File: src/rtl/apb_cmd_pkg.sv
// Shared types and constants for the APB command master.
package apb_cmd_pkg;

  localparam int APB_ADDR_MSB = 23;
  localparam int APB_ADDR_LSB = 2;
  localparam int APB_DATA_W   = 32;

  typedef logic [APB_ADDR_MSB:APB_ADDR_LSB] apb_addr_t;
  typedef logic [APB_DATA_W-1:0]            apb_data_t;

  typedef enum logic [1:0] {
    IDLE,
    SETUP,
    ACCESS
  } apb_state_e;

endpackage

File: src/rtl/apb_cmd_master_if.sv
// Command/response stream plus APB bus signals of the command master.
interface apb_cmd_master_if;
  import apb_cmd_pkg::*;

  // command stream
  logic      cmd_valid;
  logic      cmd_ready;
  logic      cmd_write;
  apb_addr_t cmd_addr;
  apb_data_t cmd_wdata;

  // response stream
  logic      rsp_valid;
  logic      rsp_ready;
  apb_data_t rsp_rdata;
  logic      rsp_err;

  // APB bus
  apb_addr_t paddr;
  logic      pwrite;
  apb_data_t pwdata;
  logic      psel;
  logic      penable;
  logic      pready;
  apb_data_t prdata;

  // view of the command master itself
  modport master (
    input  cmd_valid, cmd_write, cmd_addr, cmd_wdata, rsp_ready, pready, prdata,
    output cmd_ready, rsp_valid, rsp_rdata, rsp_err,
    output paddr, pwrite, pwdata, psel, penable
  );

  // view of the environment: command source, response sink and APB slave
  modport slave (
    output cmd_valid, cmd_write, cmd_addr, cmd_wdata, rsp_ready, pready, prdata,
    input  cmd_ready, rsp_valid, rsp_rdata, rsp_err,
    input  paddr, pwrite, pwdata, psel, penable
  );

endinterface

File: src/rtl/apb_timeout_ctr.sv
// Counts ACCESS wait cycles; expired flags that the limit has been reached.
// A limit of 0 disables the timeout entirely.
module apb_timeout_ctr #(
  parameter int unsigned TIMEOUT_CYCLES = 256
) (
  input  logic clk,
  input  logic reset,
  input  logic clr,
  input  logic inc,
  output logic expired
);

  generate
    if (TIMEOUT_CYCLES == 0) begin : g_off
      assign expired = 1'b0;
    end else begin : g_on
      localparam int W = $clog2(TIMEOUT_CYCLES + 1);
      localparam logic [W-1:0] LIMIT = W'(TIMEOUT_CYCLES);

      logic [W-1:0] count_reg;

      // clear on transfer start, count wait cycles, never run past the limit
      always_ff @(posedge clk or posedge reset) begin
        if (reset) begin
          count_reg <= '0;
        end else if (clr) begin
          count_reg <= '0;
        end else if (inc && (count_reg != LIMIT)) begin
          count_reg <= count_reg + W'(1);
        end
      end

      assign expired = (count_reg == LIMIT);
    end
  endgenerate

endmodule

File: src/rtl/apb_cmd_master.sv
// Single-outstanding APB master: one valid/ready command becomes one APB
// transfer, whose result lands in a one-entry response register.
module apb_cmd_master
  import apb_cmd_pkg::*;
#(
  parameter int unsigned TIMEOUT_CYCLES = 256
) (
  input  logic              clk,
  input  logic              reset,
  apb_cmd_master_if.master  bus
);

  apb_state_e state_reg, state_next;
  apb_addr_t  paddr_reg, paddr_next;
  logic       pwrite_reg, pwrite_next;
  apb_data_t  pwdata_reg, pwdata_next;
  logic       psel_reg, psel_next;
  logic       penable_reg, penable_next;
  logic       rsp_valid_reg, rsp_valid_next;
  apb_data_t  rsp_rdata_reg, rsp_rdata_next;
  logic       rsp_err_reg, rsp_err_next;

  logic cmd_ready_int;
  logic ctr_clr;
  logic ctr_inc;
  logic ctr_expired;

  apb_timeout_ctr #(
    .TIMEOUT_CYCLES (TIMEOUT_CYCLES)
  ) u_timeout (
    .clk     (clk),
    .reset   (reset),
    .clr     (ctr_clr),
    .inc     (ctr_inc),
    .expired (ctr_expired)
  );

  // state register; psel/penable reset asynchronously so a reset kills the bus at once
  always_ff @(posedge clk or posedge reset) begin
    if (reset) begin
      state_reg     <= IDLE;
      paddr_reg     <= '0;
      pwrite_reg    <= 1'b0;
      pwdata_reg    <= '0;
      psel_reg      <= 1'b0;
      penable_reg   <= 1'b0;
      rsp_valid_reg <= 1'b0;
      rsp_rdata_reg <= '0;
      rsp_err_reg   <= 1'b0;
    end else begin
      state_reg     <= state_next;
      paddr_reg     <= paddr_next;
      pwrite_reg    <= pwrite_next;
      pwdata_reg    <= pwdata_next;
      psel_reg      <= psel_next;
      penable_reg   <= penable_next;
      rsp_valid_reg <= rsp_valid_next;
      rsp_rdata_reg <= rsp_rdata_next;
      rsp_err_reg   <= rsp_err_next;
    end
  end

  // next-state, bus and response logic
  always_comb begin
    state_next     = state_reg;
    paddr_next     = paddr_reg;
    pwrite_next    = pwrite_reg;
    pwdata_next    = pwdata_reg;
    psel_next      = psel_reg;
    penable_next   = penable_reg;
    rsp_valid_next = rsp_valid_reg;
    rsp_rdata_next = rsp_rdata_reg;
    rsp_err_next   = rsp_err_reg;
    cmd_ready_int  = 1'b0;
    ctr_clr        = 1'b0;
    ctr_inc        = 1'b0;

    // a draining response frees the register in the same cycle
    if (rsp_valid_reg && bus.rsp_ready) begin
      rsp_valid_next = 1'b0;
    end

    case (state_reg)
      IDLE: begin
        cmd_ready_int = !rsp_valid_reg || bus.rsp_ready;
        if (bus.cmd_valid && cmd_ready_int) begin
          paddr_next   = bus.cmd_addr;
          pwrite_next  = bus.cmd_write;
          pwdata_next  = bus.cmd_wdata;
          psel_next    = 1'b1;
          penable_next = 1'b0;
          ctr_clr      = 1'b1;
          state_next   = SETUP;
        end
      end
      SETUP: begin
        penable_next = 1'b1;
        state_next   = ACCESS;
      end
      ACCESS: begin
        // pready wins over a timeout reached in the same cycle
        if (bus.pready) begin
          rsp_valid_next = 1'b1;
          rsp_rdata_next = pwrite_reg ? '0 : bus.prdata;
          rsp_err_next   = 1'b0;
          psel_next      = 1'b0;
          penable_next   = 1'b0;
          state_next     = IDLE;
        end else if (ctr_expired) begin
          rsp_valid_next = 1'b1;
          rsp_rdata_next = '0;
          rsp_err_next   = 1'b1;
          psel_next      = 1'b0;
          penable_next   = 1'b0;
          state_next     = IDLE;
        end else begin
          ctr_inc = 1'b1;
        end
      end
      default: begin
        psel_next    = 1'b0;
        penable_next = 1'b0;
        state_next   = IDLE;
      end
    endcase
  end

  assign bus.cmd_ready = cmd_ready_int;
  assign bus.paddr     = paddr_reg;
  assign bus.pwrite    = pwrite_reg;
  assign bus.pwdata    = pwdata_reg;
  assign bus.psel      = psel_reg;
  assign bus.penable   = penable_reg;
  assign bus.rsp_valid = rsp_valid_reg;
  assign bus.rsp_rdata = rsp_rdata_reg;
  assign bus.rsp_err   = rsp_err_reg;

endmodule

File: src/flat_wrapper.sv
// flat-port wrapper written by rule: the top's interface ports become plain ports
module apb_cmd_master_flat import apb_cmd_pkg::*;
#(
  parameter int unsigned TIMEOUT_CYCLES = 256
)
  (clk, reset, bus_cmd_valid, bus_cmd_write, bus_cmd_addr, bus_cmd_wdata, bus_rsp_ready, bus_pready, bus_prdata, bus_cmd_ready, bus_rsp_valid, bus_rsp_rdata, bus_rsp_err, bus_paddr, bus_pwrite, bus_pwdata, bus_psel, bus_penable);
  apb_cmd_master_if bus_i ();
  input  logic clk;
  input  logic reset;
  input wire logic [$bits(bus_i.cmd_valid)-1:0] bus_cmd_valid;
  input wire logic [$bits(bus_i.cmd_write)-1:0] bus_cmd_write;
  input wire logic [$bits(bus_i.cmd_addr)-1:0] bus_cmd_addr;
  input wire logic [$bits(bus_i.cmd_wdata)-1:0] bus_cmd_wdata;
  input wire logic [$bits(bus_i.rsp_ready)-1:0] bus_rsp_ready;
  input wire logic [$bits(bus_i.pready)-1:0] bus_pready;
  input wire logic [$bits(bus_i.prdata)-1:0] bus_prdata;
  output wire logic [$bits(bus_i.cmd_ready)-1:0] bus_cmd_ready;
  output wire logic [$bits(bus_i.rsp_valid)-1:0] bus_rsp_valid;
  output wire logic [$bits(bus_i.rsp_rdata)-1:0] bus_rsp_rdata;
  output wire logic [$bits(bus_i.rsp_err)-1:0] bus_rsp_err;
  output wire logic [$bits(bus_i.paddr)-1:0] bus_paddr;
  output wire logic [$bits(bus_i.pwrite)-1:0] bus_pwrite;
  output wire logic [$bits(bus_i.pwdata)-1:0] bus_pwdata;
  output wire logic [$bits(bus_i.psel)-1:0] bus_psel;
  output wire logic [$bits(bus_i.penable)-1:0] bus_penable;
  assign bus_i.cmd_valid = bus_cmd_valid;
  assign bus_i.cmd_write = bus_cmd_write;
  assign bus_i.cmd_addr = bus_cmd_addr;
  assign bus_i.cmd_wdata = bus_cmd_wdata;
  assign bus_i.rsp_ready = bus_rsp_ready;
  assign bus_i.pready = bus_pready;
  assign bus_i.prdata = bus_prdata;
  assign bus_cmd_ready = bus_i.cmd_ready;
  assign bus_rsp_valid = bus_i.rsp_valid;
  assign bus_rsp_rdata = bus_i.rsp_rdata;
  assign bus_rsp_err = bus_i.rsp_err;
  assign bus_paddr = bus_i.paddr;
  assign bus_pwrite = bus_i.pwrite;
  assign bus_pwdata = bus_i.pwdata;
  assign bus_psel = bus_i.psel;
  assign bus_penable = bus_i.penable;
  apb_cmd_master #(.TIMEOUT_CYCLES(TIMEOUT_CYCLES)) u_core (.clk(clk), .reset(reset), .bus(bus_i));
endmodule
File: config.mk
export PLATFORM = ihp-sg13g2
export DESIGN_NAME = apb_cmd_master_flat
export DESIGN_NICKNAME = d
export VERILOG_FILES = /design/src/rtl/apb_cmd_pkg.sv /design/src/rtl/apb_cmd_master_if.sv /design/src/rtl/apb_timeout_ctr.sv /design/src/rtl/apb_cmd_master.sv /design/src/flat_wrapper.sv
export SDC_FILE = /design/constraint.sdc
export NUM_CORES = 1
export LEC_CHECK = 0
export BUFFER_PORTS_ARGS = -buffer_cell sg13g2_buf_2
export CAP_MARGIN = 20
export CORE_MARGIN = 20
export CORE_UTILIZATION = 25
export CTS_BUF_LIST = sg13g2_buf_8
export DETAILED_ROUTE_END_ITERATION = 6
export PLACE_DENSITY = 0.52
export SLEW_MARGIN = 20
export SYNTH_ARGS = -nofsm -noshare
export SYNTH_HDL_FRONTEND = slang
export SYNTH_SLANG_ARGS = --single-unit
File: constraint.sdc
create_clock -name clk -period 6.3 [get_ports clk]
set_input_delay 0.315 -clock clk [delete_from_list [all_inputs] [get_ports clk]]
set_output_delay 0.315 -clock clk [all_outputs]
set_load 0.03 [all_outputs]
; Word level (Yosys, flattened, before mapping)
; Cells that the tools add are included.
[op_classes]
bitwise = 1
eq_ne = 6
n_reduce_logical = 12
addsub = 1
mux = 27
[op_table]
columns = operator, count
row1 = two-way mux 32 bit, 3
row2 = two-way mux 9 bit, 2
row3 = two-way mux 1 bit, 16
row4 = adder 9 x 1 -> 9 bit (second input constant), 1
row5 = equality test 9 bit (second input constant), 1
row6 = != test 9 bit (second input constant), 1
row7 = two-way mux 2 bit, 3
row8 = one-hot mux 1 bit (3 select lines), 2
row9 = one-hot mux 2 bit (3 select lines), 1
row10 = AND reduction 2 bit, 3
row11 = nonzero test 2 bit, 2
row12 = logical AND 1 bit, 3
row13 = != test 3 x 2 -> 1 bit (second input constant), 1
row14 = AND reduction 3 bit, 1
row15 = equality test 2 x 1 -> 1 bit (second input constant), 1
row16 = equality test 2 bit (second input constant), 1
row17 = zero test 2 bit, 1
row18 = != test 2 x 1 -> 1 bit (second input constant), 1
row19 = zero test 1 bit, 1
row20 = logical OR 1 bit, 1
row21 = inverter 1 bit, 1
[totals]
reg_bits = 102
word_cells = 57
output_inout_bits = 92
inputBits = 92

; Logic depth before layout (Yosys ltp)
; Gate-level depths: netlist (run 1).
[depth]
ltp_word = 7
depth_mapped = 7
mapped_depth_nobuf = 5

; Hierarchy
; Synthesis (run 1) repeated with hierarchy kept, for this count alone.
[unflattened]
cells_unflattened = 291
hier_area_um2 = 7767.4
[modules_own_cells]
columns = mod, cells_per_inst, seq_area_each_um2, instances, area_each_um2
row1 = apb_cmd_master, 245, 4507.0, 1, 6967.3
row2 = apb_timeout_ctr, 46, 440.9, 1, 800.2

; Worst setup path before layout (run 1)
; OpenSTA, ideal clock, no wires.
[synth_path]
kind = input to register
start = input port bus_rsp_ready
end = register u_core.psel_reg, in the netlist u_core.bus.psel
path_stages = 7
required_ns = 6.183
slack_ns = 5.147
n_path_buf = 2
setup_time_ns = 0.117
t_arrival_ns = 1.035
cell_sequence = nor2b_1 > nor3_2 > nand2_1 > buf_8 > inv_1 > buf_4 > a21o_1
[synth_between]
elab_chain_len = 4
[synth_rtl]
columns = item, line
row1 = start: declaration, flat_wrapper.sv:14  ; input wire logic [$bits(bus_i.rsp_ready)-1:0] bus_rsp_ready;
row2 = logical OR 1 bit, apb_cmd_master.sv:85  ; cmd_ready_int = !rsp_valid_reg || bus.rsp_ready;
row3 = logical AND 1 bit, apb_cmd_master.sv:86  ; if (bus.cmd_valid && cmd_ready_int) begin
row4 = != test 2 x 1 -> 1 bit (no line), n/a
row5 = AND reduction 3 bit (no line), n/a
row6 = end signal: assignment, apb_cmd_master.sv:55  ; psel_reg <= psel_next;
row7 = end: declaration, apb_cmd_master.sv:17  ; logic psel_reg, psel_next;
; Every way passes these cells.
; A chain may end at the register's enable or synchronous reset.

; Worst setup path after layout (run 1)
[layout_path]
start = register u_core.rsp_valid_reg, in the netlist u_core.bus.rsp_valid
end = register u_core.pwdata_reg[26], in the netlist u_core.bus.pwdata[26]
[layout_between]
elab_chain_len = 4
[layout_rtl]
columns = item, line
row1 = start: declaration, apb_cmd_master.sv:19  ; logic rsp_valid_reg, rsp_valid_next;
row2 = start signal: assignment, apb_cmd_master.sv:57  ; rsp_valid_reg <= rsp_valid_next;
row3 = zero test 1 bit, apb_cmd_master.sv:85
row4 = logical OR 1 bit, apb_cmd_master.sv:85
row5 = logical AND 1 bit, apb_cmd_master.sv:86
row6 = AND reduction 2 bit (no line), n/a
row7 = end signal: assignment, apb_cmd_master.sv:54  ; pwdata_reg <= pwdata_next;
row8 = end: declaration, apb_cmd_master.sv:16  ; apb_data_t pwdata_reg, pwdata_next;
; Every way passes these cells.

==> results by stage, run 1 <==
Pwr:
- The internal portion of the total power is 0.00178 W.
- The net switching power is 0.000761 W.
- The total power density per cell area is 254 nW/um2.
- The worst-case IR drop observed on VDD is 2.06 mV.
- The share of total power dissipated in combinational logic is 0.336.
- The share of total power dissipated in the clock network is 0.143.
- In this run the static leakage power is 1370 nW.
- The sequential cell fraction of total power is 0.520.
- Of the total power, the share spent switching nets is 0.299.

Detailed routing:
- The length of the first detailed-routing pass in iterations is 4.
- After detailed routing, the number of remaining DRC violations is 0.
- Dividing the detail-routed wire length by the instance count gives 31.2 um.
- For this block, the via count after detailed routing is 3204.
- The DRC marker count from the first detailed-route iteration is 81.
- The detail-routed via count per cell is 5.44.
- The remaining antenna violation count after routing is 0.
- For this block, the routed nets add up to 18.4 mm of wire.

Worst setup path:
- Walking the worst path, the cells encountered are nor2b_1 -> nor3_2 -> nand2_1 -> buf_1 -> buf_1 -> buf_1 -> buf_1 -> mux2_1.
- The startpoint kind of the worst setup timing path is a flop.
- The total buffers and inverters traversed by the critical path is 4.
- STA classifies the critical path endpoint as a flop.
- The critical register-to-register path startpoint is u_core.bus.rsp_valid.
- Among all stages on the critical path, the largest delay is contributed by buf_1.
- Along the worst path, the maximum fanout reaches 8.
- The worst reg-to-reg path cell count is 8.
- In this design, the critical path's most frequently occurring cell is buf_1.
- The setup check on the worst reg-to-reg path leaves a slack of 4.39 ns.
- The largest single stage delay on the critical path is 0.26 ns.
- The worst register-to-register path ends at u_core.bus.pwdata[26].
- The setup path with the least slack is of type flop to flop.
- At the worst endpoint, the required time is 6.41 ns.
- For the worst setup path, the data arrival time is 2.02 ns.
- In this design, the largest share of critical-path delay is due to buffers and inverters.

Min path:
- The hold path endpoint is u_core.bus.pwrite.
- The worst hold path belongs to the class input port to flop.
- The startpoint of the tightest hold check path is bus_cmd_write.
- The hold path depth is 2.

Clock network:
- Buffers inserted to repair hold after CTS numbered 0.
- Counting every sink on the clock net gives 101.
- The maximum buffer depth of the clock tree is 2.
- The clock tree root driver cell is buf_8.
- TritonCTS built the clock tree.
- Clock-pin slew was measured on the worst setup and hold paths at 0.03 ns.
- The TritonCTS buffer count is 17.
- The number of gates resized after CTS was 0.
- The maximum level of the CTS H-tree is 4.
- The later pin in the worst-skew pair is clocked with a latency of 0.23 ns.
- The number of setup buffers added after CTS is 0.

Die:
- The site row count is 46.
- The starting density of the core is 0.257.
- From left edge to right edge, the die measures 218 um.
- After floorplanning, the core was sized to cover 31000 um2.
- The die covers 47700 um2.
- The floorplan die height is 218 um.
- The tapcell count is 0.
- The number of top-level design ports is 184.

STA:
- The number of max-fanout violations in the final report was 1.
- Setup repair after global routing left no endpoint under its margin.
- The setup skew after layout is 0.00223 ns.
- Setup violations remaining at the end of the flow were counted as 0.
- At the pin with the least slew margin, the transition time is 0.371 ns.
- The minimum clock period is 1.91 ns.
- In this run the tightest slew margin relative to its limit is 0.852.
- The max-slew violation count was 0.
- Setup total negative slack on the finished layout was measured at 0 ns.
- Timing would allow up to 524 MHz.
- The number of hold violations in the final report was 0.
- The period utilization is 0.303.

GRT:
- Entering global routing, the biggest net connects 17 pins.
- The first global-routing pass estimated 27.8 mm of wire.
- The via count of the first global-routing pass is 3613.
- The number of antenna violations at the first check in global routing is 0.
- In the global route stage, overall resource usage came out at 0.0524.
- The total overflow left after global routing is 0.

Synth:
- The number of storage elements in the synthesis netlist is 101.
- The number of library cell types mapped by synthesis is 26.
- In the synthesized netlist, the number of instances is 361.
- The per-instance average area after synthesis is 22.0 um2.
- The sequential-to-total area share from yosys stat is 0.622.
- The total of warnings raised by yosys is 1.
- The synthesized cell area is 7960 um2.
- The number of nets handed over by synthesis was 453.

Cells and area:
- The layout overhead on the synthesized area is 25.7%.
- The final cell count without fillers is 589.
- In the layout the commonest cells are buf_2, dfrbpq_1, mux2_1, inv_1, nand2_1.
- The number of nets in the final layout is 672.
- Counting the fill cells in the layout gives 2021.
- The register area is 4950 um2.
- Summing all multi-input logic gate instances after layout gives 2470 um2.
- The share of post-route cells with drive strength above 1 is 0.348.
- The library cell used most frequently in the layout, excluding fill and tap cells, is buf_2.
- The antenna diode instance count is 0.
- The utilization after layout is 0.323.

Run:
- The number of max-cap violations is 0.

Placed design:
- The final estimated routing congestion in global placement is 0.553.
- Buffers placed on the I/O ports in this run total 183.
- The cell count after placement is 561.
- The final HPWL from detailed placement is 15.0 mm.

Run status:
- The run finished, with violations left.
- The checks that failed: max-fanout violations.
-- Yosys cell counts --
master,number,share of area
dfrbpq_1,101,0.62
nand2b_1,5,0.0057
nor3_2,1,0.0021
a21o_1,33,0.053
nor2b_1,1,0.0011
nand3b_1,1,0.0016
o21ai_1,36,0.041
nand2_1,37,0.034
a21oi_1,3,0.0034
nor4_1,3,0.0041
nor4_2,1,0.0027
inv_1,38,0.026
buf_4,4,0.0073
xnor2_1,7,0.013
nor2_2,1,0.0014
and4_1,1,0.0018
mux2_1,56,0.13
buf_8,10,0.030
buf_2,2,0.0023
nor2_1,9,0.0082
or3_2,1,0.0018
nand4_1,1,0.0014
nand3_1,1,0.0011
buf_1,3,0.0027
nor3_1,4,0.0046
nor2b_2,1,0.0016
-- worst max path at each step --
stage	from	end	slack (ns)	cells after the start
finish	u_core.bus.rsp_valid	u_core.bus.pwdata[26]	4.39	8
global route	u_core.bus.rsp_valid	u_core.bus.pwdata[25]	4.20	8
CTS	u_core.bus.rsp_valid	u_core.bus.pwdata[25]	4.35	8
floorplan	reset	u_core.bus.paddr[0]	4.04	1
detailed placement	bus_rsp_ready	u_core.bus.pwdata[25]	4.18	9
global placement	bus_rsp_ready	u_core.bus.pwdata[27]	4.26	9
-- through the flow --
stage	power (W)	setup slack, ns	area, um2	hold WS, ns
floorplan	0.00190	4.04	7960	0.292
global placement	0.00218	4.26	9550	0.279
detailed placement	0.00220	4.18	9550	0.280
CTS	0.00257	4.35	10000	0.245
global route	0.00267	4.20	10000	0.233
finish	0.00255	4.39	10000	0.269
-- final cells by class --
type,instances,area share
Timing Repair Buffer,219,0.192
Sequential cell,101,0.494
Clock buffer,17,0.0401
Multi-Input combinational cell,203,0.247
Clock inverter,11,0.00598
Inverter,38,0.0207
-- per-layer routing --
layer | global-route usage | vias to the layer above | wire, um
Metal5 | 0 | - | 0
Metal1 | - | 1729 | -
Metal4 | 0 | 0 | 183
Metal2 | 0.131 | 1455 | 10100
Metal3 | 0.0835 | 20 | 8080
-- worst register-to-register path: stages, from the launching register on --
cell      delay (ns)
dfrbpq_1        0.18
nor2b_1         0.16
nor3_2          0.07
nand2_1         0.16
buf_1           0.25
buf_1           0.25
buf_1           0.24
buf_1           0.26
mux2_1          0.22
-- cells by family after synthesis --
| family | after synthesis | synth area share |
|---|---|---|
| AO/OA/AOI/OAI | 72 | 0.0971 |
| XOR/XNOR | 7 | 0.0128 |
| buffers and inverters | 57 | 0.0679 |
| flip-flops | 101 | 0.622 |
| multiplexers | 56 | 0.128 |
| AND/OR/NAND/NOR | 68 | 0.0729 |
-- power by group through the flow --
stage	registers, W	logic, W	clock network [W]
floorplan	0.00155	0.000352	0
global placement	0.00133	0.000856	0
detailed placement	0.00133	0.000870	0
CTS	0.00133	0.000868	0.000375
global route	0.00135	0.000922	0.000398
finish	0.00132	0.000856	0.000364
Power figures use the tool's default switching activity.
==> run 2: changes to the inputs <==
--- a/config.mk
+++ b/config.mk
@@ -11,7 +11,7 @@
 export CORE_UTILIZATION = 25
 export CTS_BUF_LIST = sg13g2_buf_8
 export DETAILED_ROUTE_END_ITERATION = 6
-export PLACE_DENSITY = 0.52
+export PLACE_DENSITY = 0.54
 export SLEW_MARGIN = 20
 export SYNTH_ARGS = -nofsm -noshare
 export SYNTH_HDL_FRONTEND = slang
==> constraint.sdc (replaced) <==
create_clock -name clk -period 1.7 [get_ports clk]
set_input_delay 0.085 -clock clk [delete_from_list [all_inputs] [get_ports clk]]
set_output_delay 0.085 -clock clk [all_outputs]
set_load 0.03 [all_outputs]
==> results by stage, run 2 (synthesis gave the netlist of run 1 again) <==
Cells and area:
- The antenna diode instance count is 0 (unchanged).
- The filler cell count is 2026 (+0.25%).
- The share of post-route cells with drive strength above 1 is 0.349 (+0.000867).
- The post-layout instance area is 10100 um2 (+0.80%).
- The area taken by multi-input logic gates is 2470 um2 (unchanged).
- The area growth from synthesis to layout is 26.7%.
- The number of nets in the final layout was 682 (+1.5%).
- The final cell count without fillers came to 599 (+1.7%).
- The most common cell after layout, fill and taps aside is buf_2.
- Leaving out fill and tap cells, the most frequent cells in the layout are buf_2, dfrbpq_1, mux2_1, inv_1, buf_1.
- The register area is 4950 um2 (unchanged).

Die:
- The starting density of the core is 0.257 (unchanged).
- The floorplan die height is 218 um (unchanged).
- The width of the chip is 218 um (unchanged).
- The tapcell count is 0 (unchanged).
- The area enclosed by the die boundary is 47700 um2 (unchanged).
- The site row count was 46 (unchanged).
- The placeable core region is 31000 um2 (unchanged).
- The number of top-level design ports was 184 (unchanged).

Placed design:
- The port buffer count was 183 (unchanged).
- The final HPWL from detailed placement came to 15.4 mm (+2.2%).
- The cell count after placement came to 571 (+1.8%).
- The area of placed instances is 9630 um2 (+0.84%).
- The final estimated routing congestion in global placement is 0.555 (+0.20%).

GRT:
- The number of antenna violations at the first check in global routing is 0 (unchanged).
- The maximum number of pins on one net before global-route repair is 17 (unchanged).
- The total global-route track usage came to 0.0523 (-0.000121).
- The total congestion overflow came to 0 (unchanged).
- The via count of the first global-routing pass is 3617 (+0.11%).
- The global-route wire length before repair was 27.4 mm (-1.3%).

STA:
- The maximum clock frequency is 767 MHz (+46%).
- The setup skew after layout is 0.00445 ns (+0.00222 ns).
- The summed negative setup slack over all endpoints is 0 ns (unchanged).
- The number of max-fanout violations in the final report is 1 (unchanged).
- The minimum hold slack is 0.0381 ns (-0.231 ns).
- The relative slew slack was 0.864 (+0.0123).
- The max-slew violation count is 0 (unchanged).
- The transition at the pin with the smallest max-transition slack is 0.340 ns (-0.0308 ns).
- The minimum clock period is 1.30 ns (-0.605 ns).
- The period utilization is 0.767 (+0.464).
- The final count of negative-setup-slack endpoints is 0 (unchanged).
- Setup repair after global routing left no endpoint under its margin.
- The number of hold violations in the final report is 0 (unchanged).

Clock network:
- The number of clock sinks came to 101 (unchanged).
- The maximum level of the CTS H-tree is 4 (unchanged).
- The clock edge transition at the registers on the reported setup and hold paths is 0.03 ns (about the same).
- The post-cts hold buffer count was 0 (unchanged).
- The TritonCTS buffer count is 17 (unchanged).
- Clock tree synthesis selected as its root buffer the cell buf_8.
- The number of setup buffers added after CTS is 0 (unchanged).
- The number of gates resized after CTS is 0 (unchanged).
- The clock insertion delay at the later pin of the skew report is 0.24 ns (about the same).
- The CTS tree is built.
- The maximum buffer depth of the clock tree came to 2 (unchanged).

Worst setup path:
- The arrival time of data at the critical path endpoint is 1.42 ns (-0.60 ns).
- The startpoint kind of the worst setup timing path is a flop.
- In this run the critical register-to-register path is launched from u_core.state_reg[1].
- The worst path required time is 1.82 ns (-4.59 ns).
- The worst setup slack for register-to-register paths came to 0.40 ns (-3.99 ns).
- The worst reg-to-reg path cell count is 5 (-3).
- The endpoint of the most critical register-to-register path is u_core.bus.rsp_rdata[4].
- The maximum fanout count along the critical path is 8 (unchanged).
- The critical path in this run is classified as flop to flop.
- The worst setup path is captured at a flop.

Min path:
- The hold path depth is 2 (unchanged).
- The hold path endpoint is u_core.bus.paddr[9].
- The path class of the tightest hold or removal check is input port to flop.
- The worst hold path begins at bus_cmd_addr[9].

Pwr:
- The total power density per cell area is 938 nW/um2 (+270%).
- The leakage power was 1360 nW (-0.42%).
- The peak supply drop is 8.88 mV (+330%).
- The proportion of total power due to net switching was 0.300 (+0.00132).
- The internal power component is 0.00662 W (+270%).
- The total power is 0.00947 W (+270%).
- The net switching power was 0.00284 W (+270%).
- The relative contribution of combinational cells to total power is 0.337 (about the same).
- The sequential cell fraction of total power is 0.519 (about the same).
- The clock network fraction of design power is 0.144 (about the same).

Detailed routing:
- The final wirelength was 18.8 mm (+2.1%).
- The detailed-route DRC error count is 0 (unchanged).
- The routed length per instance was 31.3 um (+0.41%).
- The detail-routed via count per cell is 5.52 (+1.4%).
- The total vias in the final route came to 3305 (+3.2%).
- The remaining antenna violation count after routing is 0 (unchanged).
- The length of the first detailed-routing pass in iterations is 4 (unchanged).
- The DRC marker count from the first detailed-route iteration is 143 (+77%).

Run status:
- The checks that failed: max-fanout violations.
- The run finished, with violations left.

Run:
- The number of max-cap violations is 0 (unchanged).
==> run 2: cell types whose count changed in the layout (fill, tap and decap cells not counted), sizes merged <==
cell	change
buf	+10
==> run 2: worst max path at each step <==
stage / end / cells past startpoint / start
6_report: u_core.bus.rsp_rdata[4] / 5 / u_core.state_reg[1]
5_1_grt: u_core.bus.rsp_rdata[4] / 5 / u_core.state_reg[1]
4_1_cts: u_core.bus.rsp_rdata[6] / 5 / u_core.state_reg[1]
3_5_place_dp: u_core.bus.rsp_rdata[22] / 5 / u_core.state_reg[1]
3_3_place_gp: u_core.bus.rsp_rdata[27] / 5 / u_core.state_reg[1]
2_1_floorplan: u_core.bus.paddr[0] / 1 / reset
==> run 2: per-stage QoR <==
step,setup slack (ns),utilization
floorplan,0.524,-
global placement,0.448,0.311
detailed placement,0.404,0.311
CTS,0.397,0.326
global route,0.264,0.326
finish,0.397,0.326
==> run 2: cell type report <==
| class | instances | area share |
|---|---|---|
| clock buffers | 17 | 0.0397 |
| clock inverters | 11 | 0.00594 |
| inverters | 38 | 0.0207 |
| multi-input cells | 203 | 0.245 |
| flip-flops and latches | 101 | 0.490 |
| repair buffers | 229 | 0.198 |
==> run 2: per-layer routing <==
metal | vias up | global-route usage | routed length [um]
Metal1 | 1750 | - | -
Metal2 | 1537 | 0.140 | 10900
Metal3 | 16 | 0.0767 | 7640
Metal4 | 2 | 0 | 216
Metal5 | - | 0 | 3
==> run 2: power groups by stage <==
stage               logic [W]  clock network (W)  registers, W
global placement      0.00319                  0       0.00493
finish                0.00319            0.00136       0.00491
global route          0.00344            0.00149       0.00501
detailed placement    0.00324                  0       0.00495
CTS                   0.00325            0.00141       0.00493
floorplan             0.00130                  0       0.00574
==> run 2: critical path, cell delays in order, from the launching register on <==
cell      delay, ns
dfrbpq_1       0.24
nor2b_2        0.17
nand3b_1       0.32
buf_1          0.23
o21ai_1        0.13
a21o_1         0.09
